[src/rtl/st_pkg.sv]
// Shared definitions for the store alignment unit: func3 codes, FSM state encoding
// and base byte-strobe patterns.
package st_pkg;

    localparam logic [2:0] ST_SB = 3'b000;
    localparam logic [2:0] ST_SH = 3'b001;
    localparam logic [2:0] ST_SW = 3'b010;

    localparam logic [3:0] STRB_B = 4'b0001;
    localparam logic [3:0] STRB_H = 4'b0011;
    localparam logic [3:0] STRB_W = 4'b1111;

    typedef enum logic [1:0] {
        IDLE  = 2'd0,
        BEAT0 = 2'd1,
        BEAT1 = 2'd2
    } st_state_e;

endpackage

[src/rtl/st_lane_gen.sv]
// Combinational lane generator: masks store data to the access size and shifts data
// and strobes into a 64-bit / 8-lane window spanning two words.
module st_lane_gen
    import st_pkg::*;
(
    input  logic [2:0]  func3_i,
    input  logic [1:0]  off_i,
    input  logic [31:0] data_i,
    output logic [63:0] wide_o,
    output logic [7:0]  smask_o,
    output logic        split_o,
    output logic        illegal_o
);

    logic [3:0]  m;
    logic [31:0] masked;

    always_comb begin
        m         = 4'b0000;
        masked    = 32'h0;
        illegal_o = 1'b0;
        case (func3_i)
            ST_SB: begin
                m      = STRB_B;
                masked = {24'h0, data_i[7:0]};
            end
            ST_SH: begin
                m      = STRB_H;
                masked = {16'h0, data_i[15:0]};
            end
            ST_SW: begin
                m      = STRB_W;
                masked = data_i;
            end
            default: illegal_o = 1'b1;
        endcase
    end

    assign wide_o  = {32'h0, masked} << {off_i, 3'b000};
    assign smask_o = {4'b0000, m} << off_i;
    assign split_o = |smask_o[7:4];

endmodule

[src/rtl/st_align_unit.sv]
// Store alignment unit: accepts a store, issues one or two word-aligned write beats.
// Build option: MISALIGN_TRAP_EN rejects word-crossing stores with st_err.
//
// state | meaning
// IDLE  | ready for a request; st_done / st_err pulses appear here
// BEAT0 | first (or only) beat at the base word address
// BEAT1 | second beat at base+4 for word-crossing stores
module st_align_unit
    import st_pkg::*;
#(
    parameter int XLEN   = 32,
    parameter int ADDR_W = 32
) (
    input  logic              clk,
    input  logic              rst_n,
    input  logic              req_valid,
    output logic              req_ready,
    input  logic [2:0]        req_func3,
    input  logic [ADDR_W-1:0] req_addr,
    input  logic [XLEN-1:0]   req_data,
    output logic              mem_valid,
    input  logic              mem_ready,
    output logic [ADDR_W-1:0] mem_addr,
    output logic [XLEN-1:0]   mem_wdata,
    output logic [3:0]        mem_wstrb,
    output logic              st_done,
    output logic              st_err
);

    st_state_e         state_q, state_d;
    logic [ADDR_W-1:0] addr_q, addr_d;
    logic [XLEN-1:0]   wdata_q, wdata_d, hi_wdata_q, hi_wdata_d;
    logic [3:0]        wstrb_q, wstrb_d, hi_wstrb_q, hi_wstrb_d;
    logic              split_q, split_d;
    logic              done_q, done_d, err_q, err_d;

    logic [63:0] wide;
    logic [7:0]  smask;
    logic        split, illegal, reject;

    st_lane_gen u_lane_gen (
        .func3_i   (req_func3),
        .off_i     (req_addr[1:0]),
        .data_i    (req_data),
        .wide_o    (wide),
        .smask_o   (smask),
        .split_o   (split),
        .illegal_o (illegal)
    );

`ifdef MISALIGN_TRAP_EN
    assign reject = illegal | split;
`else
    assign reject = illegal;
`endif

    always_comb begin
        state_d    = state_q;
        addr_d     = addr_q;
        wdata_d    = wdata_q;
        wstrb_d    = wstrb_q;
        hi_wdata_d = hi_wdata_q;
        hi_wstrb_d = hi_wstrb_q;
        split_d    = split_q;
        done_d     = 1'b0;
        err_d      = 1'b0;
        case (state_q)
            IDLE: begin
                if (req_valid) begin
                    if (reject) begin
                        err_d = 1'b1;
                    end else begin
                        state_d    = BEAT0;
                        addr_d     = {req_addr[ADDR_W-1:2], 2'b00};
                        wdata_d    = wide[31:0];
                        wstrb_d    = smask[3:0];
                        hi_wdata_d = wide[63:32];
                        hi_wstrb_d = smask[7:4];
                        split_d    = split;
                    end
                end
            end
            BEAT0: begin
                if (mem_ready) begin
                    if (split_q) begin
                        state_d = BEAT1;
                        addr_d  = addr_q + ADDR_W'(4);
                        wdata_d = hi_wdata_q;
                        wstrb_d = hi_wstrb_q;
                    end else begin
                        state_d = IDLE;
                        done_d  = 1'b1;
                    end
                end
            end
            BEAT1: begin
                if (mem_ready) begin
                    state_d = IDLE;
                    done_d  = 1'b1;
                end
            end
            default: state_d = IDLE;
        endcase
    end

    always_ff @(posedge clk or negedge rst_n) begin
        if (!rst_n) begin
            state_q    <= IDLE;
            addr_q     <= '0;
            wdata_q    <= '0;
            wstrb_q    <= '0;
            hi_wdata_q <= '0;
            hi_wstrb_q <= '0;
            split_q    <= 1'b0;
            done_q     <= 1'b0;
            err_q      <= 1'b0;
        end else begin
            state_q    <= state_d;
            addr_q     <= addr_d;
            wdata_q    <= wdata_d;
            wstrb_q    <= wstrb_d;
            hi_wdata_q <= hi_wdata_d;
            hi_wstrb_q <= hi_wstrb_d;
            split_q    <= split_d;
            done_q     <= done_d;
            err_q      <= err_d;
        end
    end

    // mem_valid decodes the state register so it falls with the async reset
    assign req_ready = (state_q == IDLE);
    assign mem_valid = (state_q != IDLE);
    assign mem_addr  = addr_q;
    assign mem_wdata = wdata_q;
    assign mem_wstrb = wstrb_q;
    assign st_done   = done_q;
    assign st_err    = err_q;

endmodule

[config.mk]
export PLATFORM = asap7
export DESIGN_NAME = st_align_unit
export DESIGN_NICKNAME = d
export VERILOG_FILES = /design/src/rtl/st_pkg.sv /design/src/rtl/st_lane_gen.sv /design/src/rtl/st_align_unit.sv
export SDC_FILE = /design/constraint.sdc
export NUM_CORES = 1
export LEC_CHECK = 0
export ABC_CLOCK_PERIOD_IN_PS = 630
export CELL_PAD_IN_SITES_DETAIL_PLACEMENT = 1
export CELL_PAD_IN_SITES_GLOBAL_PLACEMENT = 1
export CORE_MARGIN = 3
export CORE_UTILIZATION = 44
export CORNER = WC
export DETAILED_ROUTE_END_ITERATION = 6
export DONT_BUFFER_PORTS = 1
export HOLD_SLACK_MARGIN = 5.0
export MAX_ROUTING_LAYER = M5
export PLACE_DENSITY = 0.77
export SYNTH_ARGS = -nofsm -noshare
export SYNTH_HDL_FRONTEND = slang
export SYNTH_SLANG_ARGS = --single-unit
[constraint.sdc]
# times in ps, capacitances in fF
create_clock -name clk -period 630 [get_ports clk]
set_input_delay 31.5 -clock clk [delete_from_list [all_inputs] [get_ports clk]]
set_output_delay 31.5 -clock clk [all_outputs]
set_load 5 [all_outputs]
[asap7_excerpts/config.mk]
# Excerpt of asap7/config.mk
# A value set with ?= is a default, which the design's own settings replace.
export DONT_USE_CELLS          = *x1p*_ASAP7* *xp*_ASAP7*
export DONT_USE_CELLS          += SDF* ICG*
export IO_PLACER_H             ?= M4
export IO_PLACER_V             ?= M5
export MIN_ROUTING_LAYER       ?= M2
export MIN_CLK_ROUTING_LAYER   ?= M4
export MAX_ROUTING_LAYER       ?= M7
[asap7_excerpts/tech.lef]
# Excerpt of asap7/lef/asap7_tech_1x_201209.lef
LAYER M2
  TYPE ROUTING ;
  DIRECTION HORIZONTAL ;
  WIDTH 0.018 ;
  PITCH 0.045 0.036 ;
END M2
LAYER M3
  TYPE ROUTING ;
  DIRECTION VERTICAL ;
  PITCH 0.036 ;
  WIDTH 0.018 ;
END M3
LAYER M4
  TYPE ROUTING ;
  DIRECTION HORIZONTAL ;
  PITCH 0.048 ;
  WIDTH 0.024 ;
END M4
LAYER M5
  TYPE ROUTING ;
  DIRECTION VERTICAL ;
  PITCH 0.048 ;
  WIDTH 0.024 ;
END M5
LAYER M6
  TYPE ROUTING ;
  DIRECTION HORIZONTAL ;
  PITCH 0.064 ;
  WIDTH 0.032 ;
END M6
LAYER M7
  TYPE ROUTING ;
  DIRECTION VERTICAL ;
  PITCH 0.064 ;
  WIDTH 0.032 ;
  TYPE ROUTING ;
  DIRECTION VERTICAL ;
END M7
# Excerpt of asap7/lef/asap7sc7p5t_28_R_1x_220121a.lef
SITE asap7sc7p5t
  CLASS CORE ;
  SIZE 0.054 BY 0.270 ;
END asap7sc7p5t
[asap7_excerpts/setRC.tcl]
# Excerpt of asap7/setRC.tcl
# kohm/um and fF/um, for estimates until the routed wires are extracted.
set_layer_rc -layer M2 -resistance 4.62311E-02 -capacitance 1.84542E-01
set_layer_rc -layer M3 -resistance 3.63251E-02 -capacitance 1.53955E-01
set_layer_rc -layer M4 -resistance 2.03083E-02 -capacitance 1.89434E-01
set_layer_rc -layer M5 -resistance 1.93005E-02 -capacitance 1.71593E-01
set_layer_rc -layer M6 -resistance 1.18619E-02 -capacitance 1.76146E-01
set_layer_rc -layer M7 -resistance 1.25311E-02 -capacitance 1.47030E-01
set_wire_rc -signal -resistance 3.23151E-02 -capacitance 1.73323E-01
set_wire_rc -clock -resistance 5.13971E-02 -capacitance 1.44549E-01
[asap7_excerpts/cells.lib]
/* Excerpt of the cell library that the flow read, with its values unchanged. Cells: for some kinds
   of gate, the type with the most total area after synthesis of run 1. It also covers part of the
   worst setup path after synthesis of run 1. Some of that path's arcs have their delay table, in
   full. Of an arc's conditions, only those that set its delay on the path are kept. Further tables
   are examples, with their first few index points only. Units and nominal conditions, the same in
   each file, are given once. Other cells, attributes and tables are omitted. */
/* asap7/lib/NLDM/asap7sc7p5t_AO_RVT_SS_nldm_211120.lib.gz */
library (asap7sc7p5t_AO_RVT_SS_nldm_211120) {
  delay_model : table_lookup;
  capacitive_load_unit (1,ff);
  leakage_power_unit : "1pW";
  time_unit : "1ps";
  voltage_unit : "1V";
  input_threshold_pct_fall : 50;
  input_threshold_pct_rise : 50;
  nom_temperature : 100;
  nom_voltage : 0.63;
  output_threshold_pct_fall : 50;
  output_threshold_pct_rise : 50;
  slew_lower_threshold_pct_fall : 10;
  slew_lower_threshold_pct_rise : 10;
  slew_upper_threshold_pct_fall : 90;
  slew_upper_threshold_pct_rise : 90;
  operating_conditions (PVT_0P63V_100C) {
    process : 1;
    temperature : 100;
    voltage : 0.63;
  }
  cell (AO21x1_ASAP7_75t_R) {
    area : 0.08748;
    leakage_power () {
      value : 1595.57;
    }
    pin (Y) {
      direction : output;
      function : "(A1 * A2) + (B)";
    }
    pin (A1) {
      direction : input;
      capacitance : 0.514506;
      rise_capacitance : 0.514506;
      fall_capacitance : 0.50706;
    }
    pin (A2) {
      direction : input;
      capacitance : 0.528252;
      rise_capacitance : 0.528014;
      fall_capacitance : 0.528252;
    }
    pin (B) {
      direction : input;
      capacitance : 0.529141;
      rise_capacitance : 0.525341;
      fall_capacitance : 0.529141;
    }
  }
}
/* asap7/lib/NLDM/asap7sc7p5t_OA_RVT_SS_nldm_211120.lib.gz */
library (asap7sc7p5t_OA_RVT_SS_nldm_211120) {
  lu_table_template (delay_template_7x7_x1) {
    variable_1 : input_net_transition;
    variable_2 : total_output_net_capacitance;
  }
  cell (OA211x2_ASAP7_75t_R) {
    area : 0.11664;
    pin (Y) {
      direction : output;
      function : "(A1 * B * C) + (A2 * B * C)";
      timing () {
        related_pin : "B";
        timing_sense : positive_unate;
        timing_type : combinational;
        when : "(A1 * A2 * C)";
        cell_fall (delay_template_7x7_x1) {
          index_1 ("5, 10, 20, 40, 80, 160, 320");
          index_2 ("1.44, 2.88, 5.76, 11.52, 23.04, 46.08, 92.16");
          values ( \
            "52.6754, 58.8834, 68.6641, 84.8274, 114.046, 170.411, 282.341", \
            "54.3689, 60.5942, 70.3764, 86.6268, 115.854, 172.225, 284.156", \
            "57.5715, 63.7942, 73.5612, 89.8033, 119.07, 175.448, 287.356", \
            "64.5959, 70.8144, 80.6286, 96.8584, 126.142, 182.533, 294.458", \
            "79.7972, 85.8514, 95.6142, 111.83, 141.093, 197.478, 309.389", \
            "105.545, 112.206, 122.343, 138.857, 168.102, 224.511, 336.308", \
            "141.372, 148.87, 160.256, 177.742, 207.79, 264.297, 376.009" \
          );
        }
      }
    }
    pin (A1) {
      direction : input;
      capacitance : 0.452518;
      rise_capacitance : 0.450054;
      fall_capacitance : 0.452518;
    }
    pin (A2) {
      direction : input;
      capacitance : 0.481403;
      rise_capacitance : 0.481403;
      fall_capacitance : 0.480953;
    }
    pin (B) {
      direction : input;
      capacitance : 0.364942;
      rise_capacitance : 0.364942;
      fall_capacitance : 0.359935;
    }
    pin (C) {
      direction : input;
      capacitance : 0.375156;
      rise_capacitance : 0.375156;
      fall_capacitance : 0.368269;
    }
  }
  cell (OA21x2_ASAP7_75t_R) {
    area : 0.10206;
    leakage_power () {
      value : 2495.68;
    }
    pin (Y) {
      direction : output;
      function : "(A1 * B) + (A2 * B)";
    }
    pin (A1) {
      direction : input;
      capacitance : 0.513005;
      rise_capacitance : 0.508331;
      fall_capacitance : 0.513005;
    }
    pin (A2) {
      direction : input;
      capacitance : 0.542924;
      rise_capacitance : 0.542924;
      fall_capacitance : 0.542145;
    }
    pin (B) {
      direction : input;
      capacitance : 0.531608;
      rise_capacitance : 0.531608;
      fall_capacitance : 0.525547;
    }
  }
}
/* asap7/lib/NLDM/asap7sc7p5t_SEQ_RVT_SS_nldm_220123.lib */
library (asap7sc7p5t_SEQ_RVT_SS_nldm_220123) {
  lu_table_template (delay_template_7x7) {
    variable_1 : input_net_transition;
    variable_2 : total_output_net_capacitance;
  }
  power_lut_template (passive_power_template_7x1) {
    variable_1 : input_transition_time;
  }
  cell (DFFASRHQNx1_ASAP7_75t_R) {
    area : 0.37908;
    leakage_power () {
      value : 4004.39;
    }
    pin (QN) {
      direction : output;
      function : "IQN";
      timing () {
        related_pin : "CLK";
        timing_sense : non_unate;
        timing_type : rising_edge;
        cell_fall (delay_template_7x7) {
          index_1 ("5, 10, 20, 40, 80, 160, 320");
          index_2 ("0.72, 1.44, 2.88, 5.76, 11.52, 23.04, 46.08");
          values ( \
            "80.3453, 89.6984, 103.894, 124.444, 157.11, 215.258, 327.35", \
            "82.1774, 91.5516, 105.75, 126.286, 158.988, 217.08, 329.112", \
            "85.879, 95.2297, 109.433, 129.978, 162.66, 220.817, 332.963", \
            "92.7843, 102.134, 116.347, 136.878, 169.595, 227.733, 339.94", \
            "103.8, 113.186, 127.4, 147.952, 180.674, 238.76, 350.848", \
            "119.48, 128.851, 143.06, 163.615, 196.357, 254.443, 366.515", \
            "141.763, 151.05, 165.217, 185.76, 218.484, 276.574, 388.898" \
          );
        }
      }
    }
    pin (CLK) {
      direction : input;
      capacitance : 0.433982;
      rise_capacitance : 0.433982;
      fall_capacitance : 0.433396;
      internal_power () {
        when : "(!D * !RESETN * !SETN * !QN)";
        rise_power (passive_power_template_7x1) {
          index_1 ("5, 10");
          values ( \
            "0.212268, 0.210696" \
          );
        }
      }
    }
    pin (D) {
      direction : input;
      capacitance : 0.527811;
      rise_capacitance : 0.527811;
      fall_capacitance : 0.521693;
    }
    pin (RESETN) {
      direction : input;
      capacitance : 0.704025;
      rise_capacitance : 0.704025;
      fall_capacitance : 0.701066;
    }
    pin (SETN) {
      direction : input;
      capacitance : 1.02641;
      rise_capacitance : 1.02641;
      fall_capacitance : 1.0259;
    }
    ff (IQN,IQNN) {
      clear : "!SETN";
      clocked_on : "CLK";
      next_state : "!D";
      preset : "!RESETN";
    }
  }
}
* Word-level counts from Yosys, hierarchy flattened
Index checks and enable logic that the tools add are counted.
** Cells by class
- Add/subtract/negate cells :: 1
- Equal/unequal tests :: 9
- Shift-type cells :: 2
- Muxes and demuxes :: 30
- Reductions and logical operators :: 9
** Operators by type and width (number)
- $mux 32 :: 8
- $pmux 32 s2 :: 2
- $pmux 32 s3 :: 1
- $shl 32x5->64 :: 1
- $add 32x3->32 const B :: 1
- $mux 4 :: 4
- $pmux 4 s3 :: 1
- $mux 2 :: 5
- $ne 2x2->1 const B :: 5
- $pmux 4 s2 :: 1
- $shl 4x2->8 :: 1
- $mux 1 :: 6
- $pmux 2 s3 :: 1
- $reduce_and 5->1 :: 1
- $reduce_and 4->1 :: 1
- $reduce_bool 2->1 :: 2
- $reduce_or 4->1 :: 1
- $eq 3x1->1 const B :: 1
- $eq 3x2->1 const B :: 1
- $logic_not 3->1 :: 1
- $reduce_and 3->1 :: 1
- $reduce_or 3->1 :: 1
- $eq 2x1->1 const B :: 1
- $eq 2x2->1 const B :: 1
- other kinds (2) :: 2
** Storage, ports and cells
- Bits in registers :: 109
- Input port bits :: 71
- Output and inout bits :: 72
- Logic and storage cells :: 60

* Longest topological paths before layout
Gate-level depths: netlist of run 1.
- Depth in word-level cells :: 6
- Mapped depth :: 8
- Depth with buffers taken out :: 5

* Modules after synthesis
From an unflattened synthesis of run 1, not the netlist that was laid out.
** Unflattened totals
- Cells, all modules :: 762
- Area total of the unflattened synthesis :: 100.281 µm²
** By module, submodules not included
- st_align_unit :: times used 1, cells an instance 594, area each 84.520 µm², seq. area each 40.562 µm²
- st_lane_gen :: times used 1, cells an instance 168, area each 15.761 µm², seq. area each 0.000 µm²

* Least setup slack after synthesis of run 1
OpenSTA, ideal clock, no wires.
- Path kind :: register to register
- Start point :: register addr_q[5] (netlist: mem_addr[5])
- End point :: register addr_q[27] (netlist: mem_addr[27])
- Library setup time :: 10.6 ps
- Arrival time :: 496.5 ps
- Required time :: 619.4 ps
- Path slack :: 122.9 ps
- Cell stages (with the launch flop) :: 8
- Path buffers :: 2
- Clock period less this slack :: 507.1 ps
- Path through :: DFFASRHQNx1 > OR5x1 > BUFx6f > OR3x2 > OR3x1 > OR5x1 > OA211x2 > BUFx6f
** On the way
- Cells in the longest elaborated chain, start to end :: 4
** Ends and longest elaborated chain
- from (decl) :: RTL line st_align_unit.sv:31 : logic [ADDR_W-1:0] addr_q, addr_d;
- from (signal assigned) :: RTL line st_align_unit.sv:119 : addr_q <= addr_d;
- $add 32x3->32 :: RTL line st_align_unit.sv:87 : addr_d = addr_q + ADDR_W'(4);
- $mux 32 :: RTL line st_align_unit.sv:85 : if (split_q) begin
- $mux 32 :: RTL line st_align_unit.sv:84 : if (mem_ready) begin
- $pmux 32 s2 :: RTL line st_align_unit.sv:67 : case (state_q)
Every way passes these cells. The select of a mux whose other input is x is not followed.
A chain may end at the register's enable or synchronous reset.

* Worst setup path after layout of run 1
- Start point :: register state_q[0]
- End point :: register addr_q[25] (netlist: mem_addr[25])
** On the way
- Cells in the longest elaborated chain, start to end :: 3
- Elaborated cells between the ends (all ways) :: 9
- Those cells by class :: eq/ne (5); mux (1); reduce/logical (3)
** Ends and longest elaborated chain
- from (decl) :: RTL line st_align_unit.sv:30 : st_state_e state_q, state_d;
- from (signal assigned) :: RTL line st_align_unit.sv:118 : state_q <= state_d;
- $eq 2x1->1 or $logic_not 2->1 (tied branches) :: RTL line st_align_unit.sv:67
- $ne 2x2->1 (no source line) or $reduce_bool 2->1 (tied branches)
- $reduce_and 5->1 (no source line)
Several ways; a longest one is shown, not always the timed one.

* Cells and area after synthesis of run 1, for the excerpt's cell types
** Cells by type
- DFFASRHQNx1 :: number 97, area 36.771 µm²
- AO21x1 :: number 80, area 6.998 µm²
- OA21x2 :: number 46, area 4.695 µm²
- OA211x2 :: number 13, area 1.516 µm²
- types not in the excerpt (31) :: number 436, area 38.389 µm²
- all cells :: number 672, area 88.369 µm²

* Slew, load and delay along the worst setup path after synthesis of run 1
OpenSTA, ideal clock, no wires.
** Launch
- Path kind :: register to register
- Launch clock arrival :: 0.0 ps
** Arc by arc
- DFFASRHQNx1 :: pins CLK to QN, edges rise to fall, input slew 0.0 ps, fanout 4, load capacitance 2.52 fF, arc delay 98.5 ps
- OR5x1 :: pins D to Y, edges fall to fall, input slew 56.3 ps, fanout 2, load capacitance 1.67 fF, arc delay 87.1 ps
- BUFx6f :: pins A to Y, edges fall to fall, input slew 36.8 ps, fanout 10, load capacitance 5.60 fF, arc delay 37.8 ps
- OR3x2 :: pins A to Y, edges fall to fall, input slew 17.3 ps, fanout 6, load capacitance 3.43 fF, arc delay 61.9 ps
- OR3x1 :: pins A to Y, edges fall to fall, input slew 33.6 ps, fanout 3, load capacitance 1.91 fF, arc delay 55.4 ps
- OR5x1 :: pins E to Y, edges fall to fall, input slew 30.7 ps, fanout 1, load capacitance 0.36 fF, arc delay 71.8 ps
- OA211x2 :: pins B to Y, edges fall to fall, input slew 22.2 ps, fanout 1, load capacitance 1.12 fF, arc delay 57.0 ps
- BUFx6f :: pins A to Y, edges fall to fall, input slew 22.9 ps, fanout 1, load capacitance 0.52 fF, arc delay 27.0 ps
** At the end point
- Arrival time :: 496.5 ps
- Required time :: 619.4 ps
- Path slack :: 122.9 ps

==> results of run 1 <==
==> synth_stat cells, drive strengths merged <==
cell	number	area [sq um]
BUF	60	4.56
AND3	34	2.97
NAND3	1	0.160
AO22	10	1.31
AO32	13	1.52
AO221	18	2.62
OA22	3	0.437
XOR2	1	0.160
AND4	18	1.84
AO21	80	7.00
AO33	7	1.02
TIEHI	1	0.0437
MAJ	1	0.131
TIELO	1	0.0437
OR3	26	2.29
OR5	11	1.30
OR2	5	0.496
AND2	19	1.66
OA211	13	1.52
NOR2	12	1.05
OAI22	4	0.583
NAND2	16	1.40
AOI21	15	1.75
AOI22	11	1.60
OAI21	21	2.45
OR4	23	2.39
OA21	46	4.69
INV	105	4.59
DFFASRHQN	97	36.8
==> per-layer routing <==
| metal | vias to the layer above | share of wire (%) | global-route usage (%) |
|---|---|---|---|
| M1 | 2721 | - | - |
| M2 | 4346 | 33 | 18.4 |
| M3 | 725 | 46 | 16.7 |
| M4 | 109 | 15 | 3.95 |
| M5 | 0 | 5.1 | 3.06 |
| M6 | 0 | 0 | - |
| M7 | - | 0 | - |
==> flip-flops by register name, summed over array words and instances, names as in the netlist <==
name	cells
hi_wdata_q	24
hi_wstrb_q	3
mem_addr	30
mem_wdata	32
mem_wstrb	4
st_done	1
st_err	1
state_q	2
==> stage by stage <==
stage	setup WS, ps	hold slack, ps	instances	cell area (sq um)	total power [W]
final	68.0	10.4	992	105	0.000447
after global routing	51.6	5.05	992	105	0.000463
after CTS	77.1	5.18	982	104	0.000447
after detailed placement	102	8.28	828	92.4	0.000343
after global placement	114	7.89	828	92.4	0.000341
after floorplan	123	3.25	769	92.6	0.000327
==> path summary, 6_finish.rpt <==
kind | endpoint | slack (ps) | from | cells past startpoint
setup / recovery | mem_addr[25] | 68 | state_q[0] | 7
hold / removal | mem_addr[5] | 10 | req_addr[5] | 5
setup reg to reg | mem_addr[25] | 68 | state_q[0] | 7
hold reg to reg | mem_wdata[12] | 84 | mem_wdata[12] | 1
max in group asynchronous | hi_wdata_q[9] | 529 | rst_n | 4
min in group asynchronous | mem_addr[14] | 25 | rst_n | 4
==> critical path, cell delays in order (launching register included) <==
cell         delay [ps]
DFFASRHQNx1         115
BUFx2                58
OR4x1                95
AND2x2               98
BUFx6f               64
AO21x1               42
AOI22x1              24
BUFx2                37
==> cell families after synthesis <==
kind of cell               share of synthesized area (%)
adders and majority gates                          0.148
buffers and inverters                               10.4
AOI/OAI and AO/OA                                   30.0
other                                             0.0990
DFF                                                 41.6
xor gates and xnor gates                           0.181
and+or+nand+nor                                     17.6
==> timing repair <==
item                                    CTS  global route
endpoints found under the setup margin    0             0
hold buffers                            138            10
endpoints found under the hold margin   183            12
==> where the power goes <==
group	internal (W)	switching, W
logic	0.0000664	0.000119
registers	0.000150	0.0000275
clock network	0.0000341	0.0000492
total	0.000251	0.000196
==> final cells by class <==
type / count / area (sq um) / area share [%]
timing repair buffer: 165 / 12.4 / 11.8
clock inverter: 3 / 0.277 / 0.264
multi-input combinational: 408 / 42.4 / 40.3
inverter: 105 / 4.59 / 4.37
tie: 99 / 4.33 / 4.12
sequential: 97 / 36.8 / 35.0
tap: 102 / 2.97 / 2.83
clock buffer: 13 / 1.44 / 1.37
==> flow_metrics.env, run 1 <==
export IMPL_outcome="completed"
export IMPL_final_cell_mix="BUFx2, INVx1, DFFASRHQNx1, TIEHIx1, AO21x1"
export IMPL_die_h_um=20.2
export IMPL_ys_warn_count=1
export IMPL_fin_skew_ps=9.13
export IMPL_cts_tree="done"
export IMPL_viasPerCell=7.96
export IMPL_vias=7901
export IMPL_cellLeakagePower_nw=985
export IMPL_timing_final_hold_violations=0
export IMPL_drc=0
export IMPL_wl_m3_um=1410
export IMPL_drt_iter0_markers=187
export IMPL_cts_setup_buffers=0
export IMPL_arrival_ps=633
export IMPL_start_kind="flip-flop"
export IMPL_fmax_ghz=1.78
export IMPL_rsz0062_at_grt="false"
export IMPL_synth_cells=672
export IMPL_clock_latency_ps=101
export IMPL_setup_violations_final=0
export IMPL_crit_required_ps=701
export IMPL_cts_buffers=9
export IMPL_final_setup_tns_ps=0
export IMPL_detail_route_antenna_nets=0
export IMPL_final_common_cell="BUFx2"
export IMPL_area_growth_pct=19.0
export IMPL_post_route_min_period_ps=562
export IMPL_wirelength_um=3040
export IMPL_num_antenna_cells=0
export IMPL_rows=51
export IMPL_clkTransAtPathRegs_ps=43
export IMPL_die_area_sq_um=407
export IMPL_synth_seq_cells=97
export IMPL_final_core_util_pct=54.2
export IMPL_m2Wirelength_um=1010
export IMPL_die_x_um=20.2
export IMPL_dp_hpwl_um=2130
export IMPL_cts_num_sinks=97
export IMPL_place_congestion=0.629
export IMPL_crit_fanout=23
export IMPL_start_util_pct=45.5
export IMPL_final_layout_size_suffix_gt1_share_pct=31.6
export IMPL_n_fill_cell=1435
export IMPL_yosysSeqAreaShare_pct=41.6
export IMPL_drv_cap=0
export IMPL_syn_area_sq_um=88.4
export IMPL_wl_per_cell_um=3.07
export IMPL_core_sq_um=194
export IMPL_endpoint_kind="flip-flop"
export IMPL_synth_cell_types=35
export IMPL_postSynthAreaPerCell_sq_um=0.132
export IMPL_drt_first_pass_iters=4
export IMPL_root_buffer="BUFx4"
export IMPL_clockBufferDepth=2
export IMPL_grt_max_degree=98
export IMPL_nets=956
export IMPL_worstSetupPathType="flip-flop to flip-flop"
export IMPL_route_m4_wl_um=461
export IMPL_maxSlewHeadroom_pct=33.5
export IMPL_overflow=0
export IMPL_ir_drop_uv=1570
export IMPL_ios=143
export IMPL_grt_pass1_vias=7197
export IMPL_track_usage_pct=11.2
export IMPL_fin_crit_sh_pct=89.2
export IMPL_drv_slew=0
export IMPL_htree_levels=3
export IMPL_worst_slew_pin_slew_ps=213
export IMPL_hp_class="input port to flip-flop"
export IMPL_power_density_nw_per_um2=4260
export IMPL_place_port_buffers=0
export IMPL_grt_pass1_wl_um=4400
No activity file was read; power rests on OpenSTA's default activity.
==> run 2: changes to the inputs <==
--- a/config.mk
+++ b/config.mk
@@ -14,8 +14,8 @@
 export DETAILED_ROUTE_END_ITERATION = 6
 export DONT_BUFFER_PORTS = 1
 export HOLD_SLACK_MARGIN = 5.0
-export MAX_ROUTING_LAYER = M5
 export PLACE_DENSITY = 0.77
+export SLEW_MARGIN = 30
 export SYNTH_ARGS = -nofsm -noshare
 export SYNTH_HDL_FRONTEND = slang
 export SYNTH_SLANG_ARGS = --single-unit
==> flow_metrics.env, run 2 (same netlist as run 1, synthesis figures left out) <==
export IMPL_fmax_ghz=1.78
export IMPL_max_stage_delay_ps=115
export IMPL_holdBufCountCts=130
export IMPL_timing_critical_path_cells="BUFx2 -> OR4x1 -> AND2x2 -> BUFx6f -> AO21x1 -> AOI22x1 -> BUFx2"
export IMPL_start_kind="flip-flop"
export IMPL_crit_required_ps=700
export IMPL_area_growth_pct=17.6
export IMPL_start_util_pct=45.5
export IMPL_cellLeakagePower_nw=968
export IMPL_crit_fanout=23
export IMPL_place_port_buffers=0
export IMPL_outcome="completed"
export IMPL_grt_max_degree=98
export IMPL_n_fill_cell=1419
export IMPL_drt_iter0_markers=274
export IMPL_die_x_um=20.2
export IMPL_grt_pass1_vias=7179
export IMPL_final_core_util_pct=53.5
export IMPL_p_comb_share_pct=41.7
export IMPL_viasPerCell=7.97
export IMPL_dp_hpwl_um=2100
export IMPL_worstSetupPathType="flip-flop to flip-flop"
export IMPL_arrival_ps=633
export IMPL_wl_per_cell_um=3.01
export IMPL_cts_setup_buffers=0
export IMPL_final_cell_mix="BUFx2, INVx1, DFFASRHQNx1, TIEHIx1, AO21x1"
export IMPL_busiest_layer="M2"
export IMPL_endpoint_kind="flip-flop"
export IMPL_internal_power_w=0.000248
export IMPL_fin_skew_ps=7.67
export IMPL_clockBufferDepth=2
export IMPL_detail_route_antenna_nets=0
export IMPL_htree_levels=3
export IMPL_hp_class="input port to flip-flop"
export IMPL_cts_tree="done"
export IMPL_core_sq_um=194
export IMPL_root_buffer="BUFx4"
export IMPL_power_w=0.000441
export IMPL_clkPwrFrac_pct=18.0
export IMPL_drv_cap=0
export IMPL_drc=0
export IMPL_finalHoldWorstSlack_ps=7.80
export IMPL_place_congestion=0.580
export IMPL_grtUsagem4_pct=4.61
export IMPL_drv_slew=0
export IMPL_timing_final_hold_violations=0
export IMPL_clkTransAtPathRegs_ps=42
export IMPL_track_usage_pct=8.46
export IMPL_wirelength_um=2940
export IMPL_vias=7777
export IMPL_final_layout_size_suffix_gt1_share_pct=30.3
export IMPL_globalRoutem2Util_pct=18.4
export IMPL_grt_pass1_wl_um=4360
export IMPL_fin_crit_sh_pct=89.2
export IMPL_use_m3_pct=15.9
export IMPL_switching_share_pct=43.6
export IMPL_worst_slew_pin_slew_ps=204
export IMPL_cts_num_sinks=97
export IMPL_die_h_um=20.2
export IMPL_design_area_sq_um=104
export IMPL_num_antenna_cells=0
export IMPL_ios=143
export IMPL_power_density_nw_per_um2=4240
export IMPL_clock_latency_ps=99
export IMPL_ir_drop_uv=1440
export IMPL_switching_power_w=0.000192
export IMPL_setup_violations_final=0
export IMPL_cpMostUsedCell="BUFx2"
export IMPL_critPathSlowestCell="DFFASRHQNx1"
export IMPL_rsz0062_at_grt="false"
export IMPL_nets=941
export IMPL_rows=51
export IMPL_largest_reg_flops=32
export IMPL_drt_first_pass_iters=4
export IMPL_placed_area_sq_um=92.4
export IMPL_final_common_cell="BUFx2"
export IMPL_maxSlewHeadroom_pct=36.3
export IMPL_seq_power_share_pct=40.3
export IMPL_overflow=0
export IMPL_post_route_min_period_ps=562
export IMPL_final_setup_tns_ps=0
export IMPL_cts_buffers=9
export IMPL_die_area_sq_um=407
-- run 2: critical path, delay by kind of cell (launching register included) --
kind | cells | cell delay (ps)
simple gates | 2 | 188
buf+inv | 3 | 158
compound gates | 2 | 63
flops | 1 | 115
-- run 2: per-layer routing --
| metal | part of all wire (%) | wire, um | vias to the layer above |
|---|---|---|---|
| M1 | - | - | 2690 |
| M5 | 4.9 | 144 | 0 |
| M4 | 17 | 496 | 107 |
| M2 | 32 | 944 | 4240 |
| M3 | 46 | 1350 | 740 |
| M7 | 0 | 0 | - |
| M6 | 0 | 0 | 0 |
-- run 2: worst paths after layout --
path                         startpoint       endpoint  slack (ps)  depth (start not counted)
setup / recovery             state_q[0]   mem_addr[25]          68                          7
hold / removal             req_addr[20]   mem_addr[20]           8                          5
setup reg to reg             state_q[0]   mem_addr[25]          68                          7
hold reg to reg            mem_wdata[9]   mem_wdata[9]          84                          1
max in group asynchronous         rst_n  hi_wdata_q[9]         530                          4
min in group asynchronous         rst_n   mem_addr[14]          27                          4
-- run 2: cell type report --
| class | count | area, sq um | area share (%) |
|---|---|---|---|
| Sequential cell | 97 | 36.8 | 35.4 |
| Timing Repair Buffer | 150 | 11.3 | 10.9 |
| Tie cell | 99 | 4.33 | 4.17 |
| Multi-Input combinational cell | 408 | 42.4 | 40.8 |
| Clock inverter | 2 | 0.160 | 0.154 |
| Inverter | 105 | 4.59 | 4.42 |
| Clock buffer | 13 | 1.41 | 1.36 |
| Tap cell | 102 | 2.97 | 2.86 |
-- run 2: power groups by stage --
stage | Combinational, W | Clock (W) | Sequential, W
2_1_floorplan | 0.000153 | 0 | 0.000174
3_3_place_gp | 0.000161 | 0 | 0.000180
3_5_place_dp | 0.000163 | 0 | 0.000181
4_1_cts | 0.000185 | 0.0000791 | 0.000177
5_1_grt | 0.000193 | 0.0000832 | 0.000180
6_report | 0.000184 | 0.0000791 | 0.000178
-- run 2: per-stage QoR --
stage / instances / worst slack (ps)
global route: 976 / 50.9
finish: 976 / 67.7
CTS: 973 / 77.0
detailed placement: 828 / 104
floorplan: 769 / 123
global placement: 828 / 114
